This run uses the ASAP7 PDK with modified .lib files. The gates' delay, capacitance and power values were changed, so the results differ from those of the original ASAP7. The other PDK files (.lef, .gds, wire RC) are unchanged.

## src/rtl/arb_pkg.sv

```systemverilog
// Shared types and constants for the two-source round-robin arbiter.
package arb_pkg;

    typedef enum logic [1:0] {
        IDLE    = 2'd0,
        GRANT_A = 2'd1,
        GRANT_B = 2'd2
    } state_t;

    // Mux select encoding: sel_out drives the downstream 2:1 mux directly.
    localparam logic SEL_A = 1'b0;
    localparam logic SEL_B = 1'b1;

    localparam int CNT_W = 4;

endpackage

```

## src/rtl/pipe_reg.sv

```systemverilog
// One-entry output register with valid/ready: loads on accept, empties when drained.
module pipe_reg #(
    parameter int W = 8
) (
    input  logic         clk,
    input  logic         rst,
    input  logic         load,
    input  logic [W-1:0] load_data,
    input  logic         drain,
    output logic         valid,
    output logic [W-1:0] data
);

    // NOTE: sequential state uses non-blocking assignments so every flop samples pre-edge values.
    always_ff @(posedge clk or posedge rst) begin
        if (rst) begin
            valid <= 1'b0;
            data  <= '0;
        end else if (load) begin
            valid <= 1'b1;
            data  <= load_data;
        end else if (drain) begin
            valid <= 1'b0;
        end
    end

endmodule

```

## src/rtl/rr_arb_2to1.sv

```systemverilog
// Two-source round-robin arbiter with bounded bursts feeding a registered output stage.
module rr_arb_2to1
    import arb_pkg::*;
#(
    parameter int DATA_W    = 8,
    parameter int BURST_MAX = 4
) (
    input  logic              clk_in,
    input  logic              rst_in,
    input  logic              a_valid_in,
    input  logic [DATA_W-1:0] a_data_in,
    output logic              a_ready_out,
    input  logic              b_valid_in,
    input  logic [DATA_W-1:0] b_data_in,
    output logic              b_ready_out,
    output logic              y_valid_out,
    output logic [DATA_W-1:0] y_data_out,
    input  logic              y_ready_in,
    output logic              sel_out
);

    localparam logic [CNT_W-1:0] BURST_END = CNT_W'(BURST_MAX);

    state_t            state, state_nxt;
    logic              last_grant, last_grant_nxt;
    logic [CNT_W-1:0]  beat_cnt, beat_cnt_nxt, cnt_inc;
    logic              free, accept_a, accept_b, accept;
    logic              own_valid, other_valid;

    // The output slot can take a new beat when empty or being consumed this cycle.
    assign free        = !y_valid_out || y_ready_in;
    assign a_ready_out = (state == GRANT_A) && free;
    assign b_ready_out = (state == GRANT_B) && free;
    assign accept_a    = a_ready_out && a_valid_in;
    assign accept_b    = b_ready_out && b_valid_in;
    assign accept      = accept_a || accept_b;
    assign cnt_inc     = beat_cnt + 1'b1;
    assign own_valid   = (state == GRANT_B) ? b_valid_in : a_valid_in;
    assign other_valid = (state == GRANT_B) ? a_valid_in : b_valid_in;
    assign sel_out     = (state == GRANT_B) ? SEL_B : SEL_A;

    always_ff @(posedge clk_in or posedge rst_in) begin
        if (rst_in) begin
            state      <= IDLE;
            last_grant <= SEL_B;
            beat_cnt   <= '0;
        end else begin
            state      <= state_nxt;
            last_grant <= last_grant_nxt;
            beat_cnt   <= beat_cnt_nxt;
        end
    end

    always_comb begin
        // NOTE: every output of this block is defaulted first so no path can infer a latch.
        state_nxt      = state;
        last_grant_nxt = last_grant;
        beat_cnt_nxt   = beat_cnt;
        case (state)
            IDLE: begin
                // A wins a tie only when B was the previous winner.
                if (a_valid_in && (!b_valid_in || last_grant == SEL_B)) begin
                    state_nxt      = GRANT_A;
                    last_grant_nxt = SEL_A;
                    beat_cnt_nxt   = '0;
                end else if (b_valid_in) begin
                    state_nxt      = GRANT_B;
                    last_grant_nxt = SEL_B;
                    beat_cnt_nxt   = '0;
                end
            end
            GRANT_A, GRANT_B: begin
                if (!own_valid) begin
                    state_nxt = IDLE;
                end else if (accept) begin
                    if (cnt_inc == BURST_END) begin
                        beat_cnt_nxt = '0;
                        if (other_valid) begin
                            state_nxt      = (state == GRANT_A) ? GRANT_B : GRANT_A;
                            last_grant_nxt = (state == GRANT_A) ? SEL_B : SEL_A;
                        end
                    end else begin
                        beat_cnt_nxt = cnt_inc;
                    end
                end
            end
            default: state_nxt = IDLE;
        endcase
    end

    pipe_reg #(
        .W (DATA_W)
    ) u_out (
        .clk       (clk_in),
        .rst       (rst_in),
        .load      (accept),
        .load_data (accept_b ? b_data_in : a_data_in),
        .drain     (y_ready_in),
        .valid     (y_valid_out),
        .data      (y_data_out)
    );

endmodule

```

## config.mk

```make
export PLATFORM = asap7
export DESIGN_NAME = rr_arb_2to1
export DESIGN_NICKNAME = d
export VERILOG_FILES = /design/src/rtl/arb_pkg.sv /design/src/rtl/pipe_reg.sv /design/src/rtl/rr_arb_2to1.sv
export SDC_FILE = /design/constraint.sdc
export NUM_CORES = 1
export LEC_CHECK = 0
export ABC_AREA = 1
export BUFFER_PORTS_ARGS = -buffer_cell BUFx2_ASAP7_75t_R
export CELL_PAD_IN_SITES_DETAIL_PLACEMENT = 0
export CELL_PAD_IN_SITES_GLOBAL_PLACEMENT = 1
export CORE_UTILIZATION = 38
export CORNER = WC
export DETAILED_ROUTE_END_ITERATION = 10
export PLACE_DENSITY_LB_ADDON = 0.2
export SLEW_MARGIN = 20
export SYNTH_ARGS = -nofsm -noshare
export SYNTH_HDL_FRONTEND = slang
export SYNTH_SLANG_ARGS = --single-unit
export WC_NLDM_LIB_FILES = /design/modified/asap7sc7p5t_AO_RVT_SS_nldm_211120.lib /design/modified/asap7sc7p5t_INVBUF_RVT_SS_nldm_220122.lib /design/modified/asap7sc7p5t_OA_RVT_SS_nldm_211120.lib /design/modified/asap7sc7p5t_SIMPLE_RVT_SS_nldm_211120.lib /design/modified/asap7sc7p5t_SEQ_RVT_SS_nldm_220123.lib
```

## constraint.sdc

```tcl
# times in ps, capacitances in fF
create_clock -name clk_in -period 690 [get_ports clk_in]
set_input_delay 34.5 -clock clk_in [delete_from_list [all_inputs] [get_ports clk_in]]
set_output_delay 34.5 -clock clk_in [all_outputs]
set_load 10 [all_outputs]
```

## asap7_excerpts/config.mk

```make
# Some lines of asap7/config.mk
# A value set with ?= is a default, which the design's own settings replace.
export DONT_USE_CELLS          = *x1p*_ASAP7* *xp*_ASAP7*
export DONT_USE_CELLS          += SDF* ICG*
export IO_PLACER_H             ?= M4
export IO_PLACER_V             ?= M5
export PLACE_DENSITY ?= 0.60
export MIN_ROUTING_LAYER       ?= M2
export MIN_CLK_ROUTING_LAYER   ?= M4
export MAX_ROUTING_LAYER       ?= M7
```

## asap7_excerpts/tech.lef

```lef
# Some lines of asap7/lef/asap7_tech_1x_201209.lef
LAYER M2
  TYPE ROUTING ;
  DIRECTION HORIZONTAL ;
  WIDTH 0.018 ;
  PITCH 0.045 0.036 ;
END M2
LAYER M3
  TYPE ROUTING ;
  DIRECTION VERTICAL ;
  PITCH 0.036 ;
  WIDTH 0.018 ;
END M3
LAYER M4
  TYPE ROUTING ;
  DIRECTION HORIZONTAL ;
  PITCH 0.048 ;
  WIDTH 0.024 ;
END M4
LAYER M5
  TYPE ROUTING ;
  DIRECTION VERTICAL ;
  PITCH 0.048 ;
  WIDTH 0.024 ;
END M5
LAYER M6
  TYPE ROUTING ;
  DIRECTION HORIZONTAL ;
  PITCH 0.064 ;
  WIDTH 0.032 ;
END M6
LAYER M7
  TYPE ROUTING ;
  DIRECTION VERTICAL ;
  PITCH 0.064 ;
  WIDTH 0.032 ;
  TYPE ROUTING ;
  DIRECTION VERTICAL ;
END M7
# Some lines of asap7/lef/asap7sc7p5t_28_R_1x_220121a.lef
SITE asap7sc7p5t
  CLASS CORE ;
  SIZE 0.054 BY 0.270 ;
END asap7sc7p5t
```

## asap7_excerpts/setRC.tcl

```tcl
# Some lines of asap7/setRC.tcl
# kohm/um and fF/um, for estimates until the routed wires are extracted.
set_layer_rc -layer M2 -resistance 4.62311E-02 -capacitance 1.84542E-01
set_layer_rc -layer M3 -resistance 3.63251E-02 -capacitance 1.53955E-01
set_layer_rc -layer M4 -resistance 2.03083E-02 -capacitance 1.89434E-01
set_layer_rc -layer M5 -resistance 1.93005E-02 -capacitance 1.71593E-01
set_layer_rc -layer M6 -resistance 1.18619E-02 -capacitance 1.76146E-01
set_layer_rc -layer M7 -resistance 1.25311E-02 -capacitance 1.47030E-01
set_wire_rc -signal -resistance 3.23151E-02 -capacitance 1.73323E-01
set_wire_rc -clock -resistance 5.13971E-02 -capacitance 1.44549E-01
```

## asap7_excerpts/modified/cells.lib

```liberty
/* modified .lib: these are not the original PDK's values */
/* An excerpt, not the whole library; the values are the modified ones that the flow read. Cells:
   for some kinds of gate, the type with the most instances after synthesis of the first run. It
   also covers part of the worst setup path after layout of the first run. Delay tables are given
   for some arcs of that path, cut to the rows and columns near its slews and loads. Further tables
   are examples, with their first few index points only. Units and nominal conditions, the same in
   each file, are given once. Everything else is left out. */
/* /design/modified/asap7sc7p5t_AO_RVT_SS_nldm_211120.lib (modified) */
library (asap7sc7p5t_AO_RVT_SS_nldm_211120) {
  delay_model : table_lookup;
  capacitive_load_unit (1,ff);
  leakage_power_unit : "1pW";
  time_unit : "1ps";
  voltage_unit : "1V";
  nom_voltage : 0.63;
  lu_table_template (delay_template_7x7_x1) {
    variable_1 : input_net_transition;
    variable_2 : total_output_net_capacitance;
  }
  cell (AO21x1_ASAP7_75t_R) {
    area : 0.08748;
    leakage_power () {
      value : 702.051;
    }
    pin (Y) {
      direction : output;
      function : "(A1 * A2) + (B)";
    }
    pin (A1) {
      direction : input;
      capacitance : 0.43733;
    }
    pin (A2) {
      direction : input;
      capacitance : 0.449014;
    }
    pin (B) {
      direction : input;
      capacitance : 0.44977;
    }
  }
  cell (AOI21x1_ASAP7_75t_R) {
    area : 0.11664;
    pin (Y) {
      direction : output;
      function : "(!A1 * !B) + (!A2 * !B)";
      timing () {
        related_pin : "A2";
        timing_sense : negative_unate;
        timing_type : combinational;
        cell_fall (delay_template_7x7_x1) {
          index_1 ("20, 40, 80");
          index_2 ("0.36, 0.72, 1.44, 2.88");
          values ( \
            "20.9589, 23.9726, 29.3933, 39.7909", \
            "26.8305, 30.3824, 36.7418, 48.3342", \
            "35.1066, 39.8059, 47.967, 61.895" \
          );
        }
      }
    }
    pin (A1) {
      direction : input;
      capacitance : 0.875032;
    }
    pin (A2) {
      direction : input;
      capacitance : 0.752549;
    }
    pin (B) {
      direction : input;
      capacitance : 0.906397;
    }
  }
}
/* /design/modified/asap7sc7p5t_INVBUF_RVT_SS_nldm_220122.lib (modified) */
library (asap7sc7p5t_INVBUF_RVT_SS_nldm_211120) {
  lu_table_template (delay_template_7x7_x1) {
    variable_1 : input_net_transition;
    variable_2 : total_output_net_capacitance;
  }
  cell (BUFx12f_ASAP7_75t_R) {
    area : 0.26244;
    leakage_power () {
      value : 7694.47;
    }
    pin (Y) {
      direction : output;
      function : "A";
    }
    pin (A) {
      direction : input;
      capacitance : 2.45864;
    }
  }
  cell (BUFx6f_ASAP7_75t_R) {
    area : 0.1458;
    pin (Y) {
      direction : output;
      function : "A";
      timing () {
        related_pin : "A";
        timing_sense : positive_unate;
        timing_type : combinational;
        cell_rise (delay_template_7x7_x1) {
          index_1 ("80, 160");
          index_2 ("2.88, 5.76, 11.52");
          values ( \
            "73.4356, 80.3075, 92.3048", \
            "96.3406, 103.772, 116.133" \
          );
        }
      }
    }
    pin (A) {
      direction : input;
      capacitance : 1.26474;
    }
  }
  cell (INVx1_ASAP7_75t_R) {
    area : 0.04374;
    leakage_power () {
      value : 544.512;
    }
    pin (Y) {
      direction : output;
      function : "!A";
      timing () {
        related_pin : "A";
        timing_sense : negative_unate;
        timing_type : combinational;
        cell_rise (delay_template_7x7_x1) {
          index_1 ("5, 10, 20");
          index_2 ("0.72, 1.44");
          values ( \
            "10.5322, 15.5007", \
            "12.4078, 17.4106", \
            "16.1226, 21.2305" \
          );
        }
      }
    }
    pin (A) {
      direction : input;
      capacitance : 0.735033;
    }
  }
}
/* /design/modified/asap7sc7p5t_OA_RVT_SS_nldm_211120.lib (modified) */
library (asap7sc7p5t_OA_RVT_SS_nldm_211120) {
  lu_table_template (delay_template_7x7_x1) {
    variable_1 : input_net_transition;
    variable_2 : total_output_net_capacitance;
  }
  power_lut_template (power_template_7x7_x1) {
    variable_1 : input_transition_time;
    variable_2 : total_output_net_capacitance;
  }
  cell (OAI21x1_ASAP7_75t_R) {
    area : 0.11664;
    leakage_power () {
      value : 1260.08;
    }
    pin (Y) {
      direction : output;
      function : "(!A1 * !A2) + (!B)";
      timing () {
        related_pin : "A1";
        timing_sense : negative_unate;
        timing_type : combinational;
        cell_rise (delay_template_7x7_x1) {
          index_1 ("20, 40, 80");
          index_2 ("0.72, 1.44");
          values ( \
            "26.9768, 33.4155", \
            "34.3505, 41.9927", \
            "43.9614, 53.856" \
          );
        }
      }
      internal_power () {
        related_pin : "B";
        when : "(!A1 * A2)";
        rise_power (power_template_7x7_x1) {
          index_1 ("5, 10");
          index_2 ("0.72, 1.44, 2.88");
          values ( \
            "0.17441, 0.176592, 0.178507", \
            "0.17131, 0.173487, 0.176574" \
          );
        }
      }
    }
    pin (A1) {
      direction : input;
      capacitance : 0.853439;
    }
    pin (A2) {
      direction : input;
      capacitance : 0.725725;
    }
    pin (B) {
      direction : input;
      capacitance : 0.969075;
    }
  }
}
/* /design/modified/asap7sc7p5t_SIMPLE_RVT_SS_nldm_211120.lib (modified) */
library (asap7sc7p5t_SIMPLE_RVT_SS_nldm_211120) {
  lu_table_template (delay_template_7x7_x1) {
    variable_1 : input_net_transition;
    variable_2 : total_output_net_capacitance;
  }
  power_lut_template (power_template_7x7_x1) {
    variable_1 : input_transition_time;
    variable_2 : total_output_net_capacitance;
  }
  cell (NAND2x1_ASAP7_75t_R) {
    area : 0.08748;
    leakage_power () {
      value : 764.925;
    }
    pin (Y) {
      direction : output;
      function : "(!A) + (!B)";
    }
    pin (A) {
      direction : input;
      capacitance : 1.18387;
    }
    pin (B) {
      direction : input;
      capacitance : 1.18329;
    }
  }
  cell (NAND2x2_ASAP7_75t_R) {
    area : 0.1458;
    pin (Y) {
      direction : output;
      function : "(!A) + (!B)";
      timing () {
        related_pin : "A";
        timing_sense : negative_unate;
        timing_type : combinational;
        cell_rise (delay_template_7x7_x1) {
          index_1 ("80, 160");
          index_2 ("2.88, 5.76, 11.52, 23.04");
          values ( \
            "58.6308, 75.2145, 101.149, 151.013", \
            "79.7738, 102.316, 137.702, 191.777" \
          );
        }
      }
    }
    pin (A) {
      direction : input;
      capacitance : 2.29276;
    }
    pin (B) {
      direction : input;
      capacitance : 2.44602;
    }
  }
  cell (NOR2x1_ASAP7_75t_R) {
    area : 0.08748;
    leakage_power () {
      value : 662.74;
    }
    pin (Y) {
      direction : output;
      function : "(!A * !B)";
      timing () {
        related_pin : "A";
        timing_sense : negative_unate;
        timing_type : combinational;
        cell_rise (delay_template_7x7_x1) {
          index_1 ("20, 40, 80");
          index_2 ("0.72, 1.44");
          values ( \
            "19.3223, 24.2779", \
            "23.4105, 29.3039", \
            "28.199, 35.6772" \
          );
        }
      }
      timing () {
        related_pin : "B";
        timing_sense : negative_unate;
        timing_type : combinational;
        cell_fall (delay_template_7x7_x1) {
          index_1 ("20, 40, 80");
          index_2 ("0.72, 1.44, 2.88");
          values ( \
            "16.2323, 20.245, 27.7287", \
            "21.6276, 27.0918, 35.6262", \
            "29.2886, 36.9817, 48.6935" \
          );
        }
      }
      internal_power () {
        related_pin : "B";
        rise_power (power_template_7x7_x1) {
          index_1 ("5, 10");
          index_2 ("0.72, 1.44");
          values ( \
            "0.179063, 0.181669", \
            "0.174262, 0.177388" \
          );
        }
      }
    }
    pin (A) {
      direction : input;
      capacitance : 1.11884;
    }
    pin (B) {
      direction : input;
      capacitance : 1.13723;
    }
  }
  cell (OR3x1_ASAP7_75t_R) {
    area : 0.08748;
    leakage_power () {
      value : 516.748;
    }
    pin (Y) {
      direction : output;
      function : "(A) + (B) + (C)";
      timing () {
        related_pin : "A";
        timing_sense : positive_unate;
        timing_type : combinational;
        cell_rise (delay_template_7x7_x1) {
          index_1 ("5, 10, 20");
          index_2 ("0.72, 1.44, 2.88");
          values ( \
            "27.7212, 34.7439, 48.201", \
            "30.2342, 37.2915, 50.812", \
            "35.246, 42.2659, 55.6327" \
          );
        }
      }
    }
    pin (A) {
      direction : input;
      capacitance : 0.455819;
    }
    pin (B) {
      direction : input;
      capacitance : 0.424049;
    }
    pin (C) {
      direction : input;
      capacitance : 0.424482;
    }
  }
  cell (TIEHIx1_ASAP7_75t_R) {
    area : 0.04374;
    leakage_power () {
      value : 0.801249;
    }
    pin (H) {
      direction : output;
      function : "1";
    }
  }
}
/* /design/modified/asap7sc7p5t_SEQ_RVT_SS_nldm_220123.lib (modified) */
library (asap7sc7p5t_SEQ_RVT_SS_nldm_220123) {
  lu_table_template (delay_template_7x7) {
    variable_1 : input_net_transition;
    variable_2 : total_output_net_capacitance;
  }
  power_lut_template (passive_power_template_7x1) {
    variable_1 : input_transition_time;
  }
  cell (DFFASRHQNx1_ASAP7_75t_R) {
    area : 0.37908;
    leakage_power () {
      value : 3043.34;
    }
    pin (QN) {
      direction : output;
      function : "IQN";
      timing () {
        related_pin : "CLK";
        timing_sense : non_unate;
        timing_type : rising_edge;
        cell_fall (delay_template_7x7) {
          index_1 ("40, 80");
          index_2 ("1.44, 2.88, 5.76");
          values ( \
            "170.564, 194.299, 228.586", \
            "189.021, 212.758, 247.08" \
          );
        }
      }
    }
    pin (CLK) {
      direction : input;
      capacitance : 0.368885;
      internal_power () {
        when : "(!D * !RESETN * !SETN * !QN)";
        rise_power (passive_power_template_7x1) {
          index_1 ("5, 10, 20");
          values ( \
            "0.165569, 0.164343, 0.162401" \
          );
        }
      }
    }
    pin (D) {
      direction : input;
      capacitance : 0.448639;
    }
    pin (RESETN) {
      direction : input;
      capacitance : 0.598421;
    }
    pin (SETN) {
      direction : input;
      capacitance : 0.872448;
    }
    ff (IQN,IQNN) {
      clear : "!SETN";
      clocked_on : "CLK";
      next_state : "!D";
      preset : "!RESETN";
    }
  }
}
```

Results with the modified .lib:
---- Word-level counts from Yosys, hierarchy flattened ----
Index checks and enable logic that the tools add are counted.
W data, S select, Z words.
word-level totals
  register bits after elaboration ......... 16
  logic and storage cells ................. 62
  bits in latches ......................... 0
  input bits .............................. 21
  bits in writable memories ............... 0
  memory bits (read-only) ................. 0
  memories ................................ 0
cells by class
  divide/modulo/power cells ............... 0
  bitwise logic cells ..................... 0
  reductions and logical operators ........ 17
  shifts and indexed selects .............. 0
  $mul .................................... 0
  equal/unequal tests ..................... 11
  add/subtract/negate cells ............... 1
  mux-type cells .......................... 28
  magnitude comparators ................... 0
operators by type and width
  operator               number
  $mux W4                5
  $mux W2                7
  $mux W1                12
  $ne A3 B3 Y1 const B   4
  $mux W8                1
  $ne A2 B2 Y1 const B   4
  $pmux W4 S2            1
  $reduce_and A4 Y1      2
  $reduce_and A6 Y1      1
  $logic_and A1 B1 Y1    5
  $add A4 B1 Y4 const B  1
  $eq A4 B3 Y1 const B   1
  $pmux W2 S2            1
  $reduce_bool A2 Y1     2
  $logic_or A1 B1 Y1     3
  $eq A2 B1 Y1 const B   1
  $eq A2 B2 Y1 const B   1
  $logic_not A1 Y1       2
  $logic_not A2 Y1       1
  $pmux W1 S2            1
  $reduce_or A2 Y1       1

---- Depth between registers and ports, before layout ----
Gate-level depths: netlist of the first run.
  depth after elaboration ................. 8
  depth in mapped cells ................... 9
  gate-level depth less buffers ........... 9

---- Hierarchy ----
A second synthesis of the first run with hierarchy kept.
second synthesis, totals
  cells, all modules ...................... 146
  area total of the unflattened synthesis .. 19.304 sq um
modules (own cells, without submodules)
  module       times used  cells each  area each (sq um)
  rr_arb_2to1  1           99          11.781
  pipe_reg     1           47          7.523

---- Worst setup path after synthesis of the first run ----
No wires, ideal clock.
  path type ............................... reg-to-reg
  start point ............................. reg state[1]
  end point ............................... reg state[0]
  library setup time ...................... 75.5 ps
  cell stages (with the launch flop) ...... 10
  path slack .............................. -1.9 ps
  arrival ................................. 616.4 ps
  required time ........................... 614.5 ps
  cells stage by stage .................... DFFASRHQNx1 -> INVx4 -> NAND2x2 -> INVx5 -> NOR2x2 -> OAI21x1 -> NOR2x1 -> OAI21x1 -> INVx1 -> OAI21x1
on the way
  cells in the longest elaborated chain, start to end .. 7
  elaborated cells on any way between the ends .. 22
  classes of those cells .................. eq/ne (6); mux (8); reduce/logical (8)
RTL lines
  item                    RTL line                                                 text
  start, declared         rr_arb_2to1.sv:24                                        state_t state, state_nxt;
  start signal, assigned  rr_arb_2to1.sv:48                                        state <= state_nxt;
  $eq A2 B1 Y1            rr_arb_2to1.sv:32, rr_arb_2to1.sv:59, rr_arb_2to1.sv:79
  $mux W2                 rr_arb_2to1.sv:79                                        state_nxt = (state == GRANT_A) ? GRANT_B : GRANT_A;
  $mux W2                 rr_arb_2to1.sv:78                                        if (other_valid) begin
  $mux W2                 rr_arb_2to1.sv:76                                        if (cnt_inc == BURST_END) begin
  $mux W2                 rr_arb_2to1.sv:75                                        end else if (accept) begin
  $mux W2                 rr_arb_2to1.sv:73                                        if (!own_valid) begin
  $pmux W2 S2             rr_arb_2to1.sv:59                                        case (state)
Parallel ways exist; a longest one is shown, timed or not. The select of a mux whose other input is x is not followed.
A chain may end at the register's enable or synchronous reset.

---- Worst setup path after layout of the first run ----
  start point ............................. reg state[1]
  end point ............................... reg state[1]
The elaborated chain is that of the path after synthesis.

---- Cells and area after synthesis of the first run, for the excerpt's cell types ----
cells by type
  library cell                   number  area (sq um)
  NOR2x1                         25      2.187
  INVx1                          25      1.094
  DFFASRHQNx1                    16      6.065
  AO21x1                         14      1.225
  OAI21x1                        11      1.283
  OR3x1                          8       0.700
  NAND2x1                        5       0.437
  AOI21x1                        4       0.467
  NAND2x2                        3       0.437
  BUFx12f                        1       0.262
  TIEHIx1                        1       0.044
  types not in the excerpt (11)  23      3.178
  total                          136     17.379

---- Slew, load and delay along the final worst setup path of the first run ----
Loads are pin plus wire capacitance. Wire resistance can move a delay away from a plain table lookup.
start of the path
  path type ............................... reg-to-reg
  launch clock arrival .................... 119.2 ps
arcs
  library cell  pins       edges         wire delay to the input (ps)  input transition (ps)  fanout  output load (fF)  arc delay (ps)
  DFFASRHQNx1   CLK -> QN  rise -> fall  0.0                           71.0                   3       5.74              242.5
  NAND2x2       A -> Y     fall -> rise  0.4                           147.4                  4       6.47              102.1
  BUFx6f        A -> Y     rise -> rise  0.2                           117.8                  2       2.32              82.8
  NOR2x1        B -> Y     rise -> fall  0.3                           28.6                   1       1.27              22.1
  NOR2x1        A -> Y     fall -> rise  0.1                           40.0                   1       1.20              27.3
  OAI21x1       B -> Y     rise -> fall  0.1                           33.6                   4       4.63              52.7
  OAI21x1       A1 -> Y    fall -> rise  0.7                           77.9                   1       1.02              47.5
  AOI21x1       A2 -> Y    rise -> fall  0.1                           57.6                   1       1.16              38.9
  NOR2x1        A -> Y     fall -> rise  0.1                           49.0                   1       0.54              22.9
at the end point
  arrival ................................. 760.2 ps
  required time ........................... 780.9 ps
  path slack .............................. 20.7 ps

Results with the modified .lib:
==> results of run 1 <==
-- flip-flops by register name (all words and copies together), names as in the netlist --
| register | count |
|---|---|
| beat_cnt | 4 |
| u_out.valid | 1 |
| u_out.data | 8 |
| state | 2 |
| last_grant | 1 |
-- logic make-up after synthesis --
kind of cell           after synthesis  share of synthesized area (%)
AO/OA/AOI/OAI                       38                          23.07
AND/OR/NAND/NOR                     50                          31.63
other                                1                         0.2517
buffers and inverters               31                          10.15
flip-flops                          16                          34.90
-- through the flow --
step	cell area, sq um	TNS [ps]
floorplan	18.04	0
global placement	21.58	0
detailed placement	21.58	0
CTS	22.50	0
global route	22.86	-2.606
finish	22.86	0
-- cells in the mapped netlist, types with 3 or more instances --
| cell | count |
|---|---|
| DFFASRHQNx1 | 16 |
| NAND2x1 | 5 |
| AOI21x1 | 4 |
| AO21x2 | 7 |
| INVx1 | 25 |
| NOR2x2 | 3 |
| AO21x1 | 14 |
| NAND2x2 | 3 |
| NOR3x2 | 3 |
| NOR2x1 | 25 |
| OR3x1 | 8 |
| OAI21x1 | 11 |
-- worst max-delay path, delay by kind of cell, from the launching register on --
family	cells	cell delay (ps)
buf+inv	1	83
compound gates	3	139
simple gates	4	174
flops	1	243
-- path summary, 6_finish.rpt --
check / depth (start not counted) / start / slack (ps) / end
max in group asynchronous: 4 / rst_in / 500 / last_grant$_DFFE_PP1P_
hold / removal: 3 / b_data_in[6] / 9 / u_out.data[6]$_DFFE_PP0P_
setup / recovery: 8 / state[1]$_DFFE_PP0P_ / 21 / state[1]$_DFFE_PP0P_
min in group asynchronous: 4 / rst_in / 31 / u_out.data[0]$_DFFE_PP0P_
setup reg to reg: 8 / state[1]$_DFFE_PP0P_ / 21 / state[1]$_DFFE_PP0P_
hold reg to reg: 1 / beat_cnt[3]$_DFFE_PP0P_ / 145 / beat_cnt[3]$_DFFE_PP0P_
-- power groups by stage --
stage / combinational (W) / clock (W) / sequential [W]
after floorplan: 0.000113 / 0 / 0.0000397
after global placement: 0.000129 / 0 / 0.0000398
after detailed placement: 0.000130 / 0 / 0.0000402
after CTS: 0.000131 / 0.00000972 / 0.0000397
after global routing: 0.000137 / 0.0000102 / 0.0000405
final: 0.000131 / 0.00000946 / 0.0000396
-- per-layer routing --
metal  GRT usage, %  share of wire, %  up-vias
M4            1.662               7.8       22
M6                0                 0        0
M3            11.69                47       73
M2            12.97                40      703
M1                -                 -      539
M7                0                 0        -
M5            3.086               5.3        0
-- cell usage in the layout (no fill, tap or decap), drive strengths merged --
cell / instances
NAND2: 8
OR4: 1
DFFASRHQN: 16
NOR3: 5
INV: 30
TIEHI: 16
AOI21: 4
AOI211: 1
OAI21: 11
OAI22: 1
OR3: 8
BUF: 50
NOR2: 28
AO21: 21
-- final cells by class --
| type | instances | area (sq um) |
|---|---|---|
| Fill cell | 248 | 20.53 |
| Tap cell | 48 | 1.400 |
| Inverter | 29 | 1.429 |
| Clock inverter | 1 | 0.04374 |
| Clock buffer | 3 | 0.2187 |
| Tie cell | 16 | 0.6998 |
| Multi-Input combinational cell | 88 | 9.506 |
| Timing Repair Buffer | 47 | 3.499 |
| Sequential cell | 16 | 6.065 |
-- repair_timing --
item / 4_1_cts / 5_1_grt
endpoints found under the setup margin: 0 / 4
hold endpoints to repair: 23 / 2
hold buffers: 9 / 2
setup buffers: 0 / 2
==> impl_metrics.py, run 1 <==
metrics = {
    "status": {
        "outcome": "finished, final reports clean",
    },
    "setup_path": {
        "slowest_delay_ps": 243,
        "cp-end-kind": "register",
        "path_class": "reg -> reg",
        "critPathRequiredTime_ps": 781,
        "cp_max_fo": 4,
        "crit_chain": "NAND2x2 -> BUFx6f -> NOR2x1 -> NOR2x1 -> OAI21x1 -> OAI21x1 -> AOI21x1 -> NOR2x1",
        "cpMostUsedCell": "NOR2x1",
        "crit_path_start_kind": "register",
        "crit_slowest_cell": "DFFASRHQNx1",
        "crit_arrival_ps": 760,
    },
    "clock_tree": {
        "clkTransAtPathRegs_ps": 76,
        "cts_buffer_depth": 2,
        "h-tree-depth": 1,
        "cts_tree": "built",
        "cts.sinks": 16,
        "cts.repair.resized": 0,
        "clockRootBuffer": "BUFx2",
        "clk_latency_ps": 122,
        "cts_buffers": 3,
    },
    "floorplan": {
        "die_w_um": 8.762,
        "row_count": 24,
        "die_h_um": 8.762,
        "core_area_sq_um": 43.39,
        "die_area_sq_um": 76.77,
        "initial_utilization_pct": 40.05,
        "ioPinCount": 33,
    },
    "routing": {
        "wl_per_cell_um": 1.452,
        "final_antenna_net_count": 0,
        "wirelength_um": 360,
        "drt-vias-per-instance": 5.391,
        "drcViolationCount": 0,
        "vias": 1337,
        "drt_iter0_markers": 32,
        "route.m3.wl_um": 168,
        "dr_wl_m4_um": 28,
        "wl_m2_um": 143,
        "dr.pass1.iters": 2,
    },
    "worst_hold_path": {
        "hold_path.class": "in -> reg",
    },
    "synthesis": {
        "synth_ff_type": "DFFASRHQNx1",
        "syn_avg_cell_area_sq_um": 0.1278,
        "yosysSeqAreaShare_pct": 34.90,
        "synth_area_sq_um": 17.38,
        "ys_types": 22,
        "synth.area.top_cells": "DFFASRHQNx1 35%, NOR2x1 13%, OAI21x1 7.4%",
        "async_flop_share_pct": 100.0,
        "ys_warn_count": 1,
        "netlist.area_leader.share_pct": 34.90,
        "synth_largest_area_cell": "DFFASRHQNx1",
        "synth_seq_cells": 16,
        "syn_inst": 136,
    },
    "power": {
        "sw_frac_of_total_pct": 59.78,
        "ir_drop_uv": 1333,
        "p_sw_w": 0.0001078,
        "power_w": 0.0001803,
        "power_frac_comb_pct": 72.8,
        "clockPowerShare_pct": 5.2,
        "internal_power_w": 0.00007238,
        "power_frac_seq_pct": 22.0,
        "p_leak_nw": 132.3,
        "p_per_area_mw_per_mm2": 7886,
    },
    "global_route": {
        "grt_pass1_wl_um": 581,
        "grt_max_degree": 17,
        "overflow": 0,
        "grt_pass1_vias": 1316,
        "grtUsageTotal_pct": 6.008,
    },
    "sta": {
        "fmaxAchievable_mhz": 1494,
        "report.final.slew_viol_count": 0,
        "period_needed_ps": 669.3,
        "setup_violations": 0,
        "skew_ps": 10.53,
        "finalWorstSetupSlack_ps": 20.70,
        "relSlewSlack_pct": 33.69,
        "period_share_pct": 97.00,
        "whs_ps": 9.213,
        "hold_violations": 0,
        "worst_pin_slew_ps": 212.2,
    },
    "final_layout": {
        "nets": 222,
        "drive_above_1_share_pct": 35.00,
        "final_util_pct": 52.69,
        "syn_to_final_growth_pct": 31.55,
        "final_cells": 248,
        "diodes": 0,
    },
    "flow_run": {
        "maxCapViolCount": 0,
    },
    "place": {
        "place_ws_ps": 22.29,
        "numPortBuffers": 32,
        "placedCellCount": 231,
        "dp.final_hpwl_um": 278.3,
        "place_congestion": 0.4918,
    },
}
No activity file was read; power rests on OpenSTA's default activity.
==> run 2: changes to the inputs <==
--- a/config.mk
+++ b/config.mk
@@ -12,7 +12,8 @@
 export CORE_UTILIZATION = 38
 export CORNER = WC
 export DETAILED_ROUTE_END_ITERATION = 10
-export PLACE_DENSITY_LB_ADDON = 0.2
+export PLACE_DENSITY = 0.88
+export SKIP_LAST_GASP = 1
 export SLEW_MARGIN = 20
 export SYNTH_ARGS = -nofsm -noshare
 export SYNTH_HDL_FRONTEND = slang
Results with the modified .lib:
==> impl_metrics.py, run 2 (synthesized netlist as in run 1, its figures left out) <==
metrics = {
    "clock_tree": {
        "cts_buffers": 3,
        "clockRootBuffer": "BUFx2",
        "cts_buffer_depth": 2,
        "cts_tree": "built",
        "clkTransAtPathRegs_ps": 72,
        "cts.sinks": 16,
        "h-tree-depth": 1,
        "clk_latency_ps": 118,
    },
    "sta": {
        "skew_ps": 9.456,
        "worst_pin_slew_ps": 208.1,
        "period_needed_ps": 668.2,
        "hold_violations": 0,
        "finalWorstSetupSlack_ps": 21.79,
        "relSlewSlack_pct": 34.97,
        "setup_violations": 0,
        "fmaxAchievable_mhz": 1497,
        "period_share_pct": 96.84,
        "tns_ps": 0,
        "rsz0062_at_grt": "false",
        "report.final.slew_viol_count": 0,
    },
    "place": {
        "placedCellCount": 233,
        "place_congestion": 0.5329,
        "place_ws_ps": 24.19,
        "numPortBuffers": 32,
        "dp.final_hpwl_um": 288.7,
    },
    "final_layout": {
        "reg_top3": "u_out.data: 8 flops, beat_cnt: 4 flops, state: 2 flops",
        "top_register": "u_out.data",
        "nets": 222,
        "mostFrequentLayoutCells": "50 x BUFx2, 25 x INVx1, 25 x NOR2x1",
        "final_cells": 248,
        "largest_register_ffs": 8,
        "diodes": 0,
        "syn_to_final_growth_pct": 31.21,
        "drive_above_1_share_pct": 35.50,
        "final_common_cell": "BUFx2",
    },
    "setup_path": {
        "path_buf_inv": 3,
        "crit_chain": "INVx4 -> NAND2x2 -> INVx5 -> NOR2x2 -> OAI21x1 -> NOR3x1 -> NAND2x1 -> INVx1 -> NOR2x1",
        "crit_arrival_ps": 756,
        "slowest_delay_ps": 244,
        "path_class": "reg -> reg",
        "crit_path_start_kind": "register",
        "r2r_slack_ps": 22,
        "cp_max_fo": 5,
        "cp-end-kind": "register",
        "crit_slowest_cell": "DFFASRHQNx1",
        "critPathTopFamily": "flip-flops",
        "critPathRequiredTime_ps": 777,
    },
    "routing": {
        "wl_per_cell_um": 1.444,
        "vias": 1322,
        "route.m3.wl_um": 177,
        "wirelength_um": 358,
        "drcViolationCount": 0,
        "final_antenna_net_count": 0,
        "drt_iter0_markers": 17,
        "dr.pass1.iters": 3,
        "dr_wl_m4_um": 30,
        "drt-vias-per-instance": 5.331,
        "wl_m2_um": 137,
    },
    "power": {
        "p_leak_nw": 131.8,
        "ir_drop_uv": 1288,
        "p_per_area_mw_per_mm2": 7880,
    },
    "global_route": {
        "grt_use_m4_pct": 1.984,
        "m2_usage_pct": 12.34,
        "grtUsageTotal_pct": 5.866,
        "grt_max_degree": 17,
        "top_usage_layer": "M2",
        "grt_pass1_vias": 1285,
        "overflow": 0,
        "use_m3_pct": 12.23,
        "grt_pass1_wl_um": 579,
    },
    "floorplan": {
        "core_area_sq_um": 43.39,
        "die_h_um": 8.762,
        "ioPinCount": 33,
        "row_count": 24,
        "initial_utilization_pct": 40.05,
        "die_area_sq_um": 76.77,
        "die_w_um": 8.762,
    },
    "status": {
        "outcome": "finished, final reports clean",
    },
    "flow_run": {
        "maxCapViolCount": 0,
    },
    "worst_hold_path": {
        "hold_path.class": "in -> reg",
    },
}
[run 2: cell count changes in the layout (fill, tap and decap cells not counted)]
cell and change:
INVx1 -1, BUFx6f -1, BUFx2 +1, INVx2 +1
[run 2: final cells by class]
| cell class | count | area, sq um |
|---|---|---|
| fill | 249 | 20.59 |
| multi-input combinational | 88 | 9.506 |
| sequential | 16 | 6.065 |
| timing repair buffer | 47 | 3.426 |
| inverter | 29 | 1.443 |
| tap | 48 | 1.400 |
| tie | 16 | 0.6998 |
| clock buffer | 3 | 0.2187 |
| clock inverter | 1 | 0.04374 |
[run 2: what timing repair did]
item | CTS | global route
setup buffers | 0 | 1
hold buffers | 4 | 6
endpoints found under the hold margin | 18 | 6
setup endpoints to repair | 0 | 4
resized for setup | 0 | 1
[run 2: per-stage QoR]
stage | util [%] | hold slack, ps | area [sq um] | total power, W
after floorplan | - | 26.50 | 18.04 | 0.0001528
after global placement | 50.07 | 85.88 | 21.72 | 0.0001683
after detailed placement | 50.07 | 86.79 | 21.72 | 0.0001700
after CTS | 51.34 | 0.7204 | 22.28 | 0.0001798
after global routing | 52.55 | 1.124 | 22.80 | 0.0001865
final | 52.55 | 7.532 | 22.80 | 0.0001797
[run 2: worst register-to-register path, stage by stage, from the launching register on]
cell	delay (ps)
DFFASRHQNx1	244
INVx4	42
NAND2x2	58
INVx5	38
NOR2x2	42
OAI21x1	72
NOR3x1	49
NAND2x1	46
INVx1	27
NOR2x1	20
[run 2: routing by layer]
layer	vias to the layer above	share of wire, %
M4	15	8.4
M1	540	-
M7	-	0
M3	66	49
M2	701	38
M5	0	3.6
M6	0	0
[run 2: final timing paths]
kind | start | end | cells past startpoint
max | state[1]$_DFFE_PP0P_ | last_grant$_DFFE_PP1P_ | 9
min | a_data_in[3] | u_out.data[3]$_DFFE_PP0P_ | 3
max reg2reg | state[1]$_DFFE_PP0P_ | last_grant$_DFFE_PP1P_ | 9
min reg2reg | beat_cnt[3]$_DFFE_PP0P_ | beat_cnt[3]$_DFFE_PP0P_ | 1
max in group asynchronous | rst_in | last_grant$_DFFE_PP1P_ | 4
min in group asynchronous | rst_in | u_out.data[0]$_DFFE_PP0P_ | 4
[run 2: power by group]
part / total (W) / leakage [nW] / switching (W) / internal (W)
clock: 0.00000921 / 2.20 / 0.00000628 / 0.00000293
sequential: 0.0000395 / 28.6 / 0.0000114 / 0.0000281
combinational: 0.000131 / 101 / 0.0000896 / 0.0000412
total: 0.000180 / 132 / 0.000107 / 0.0000723
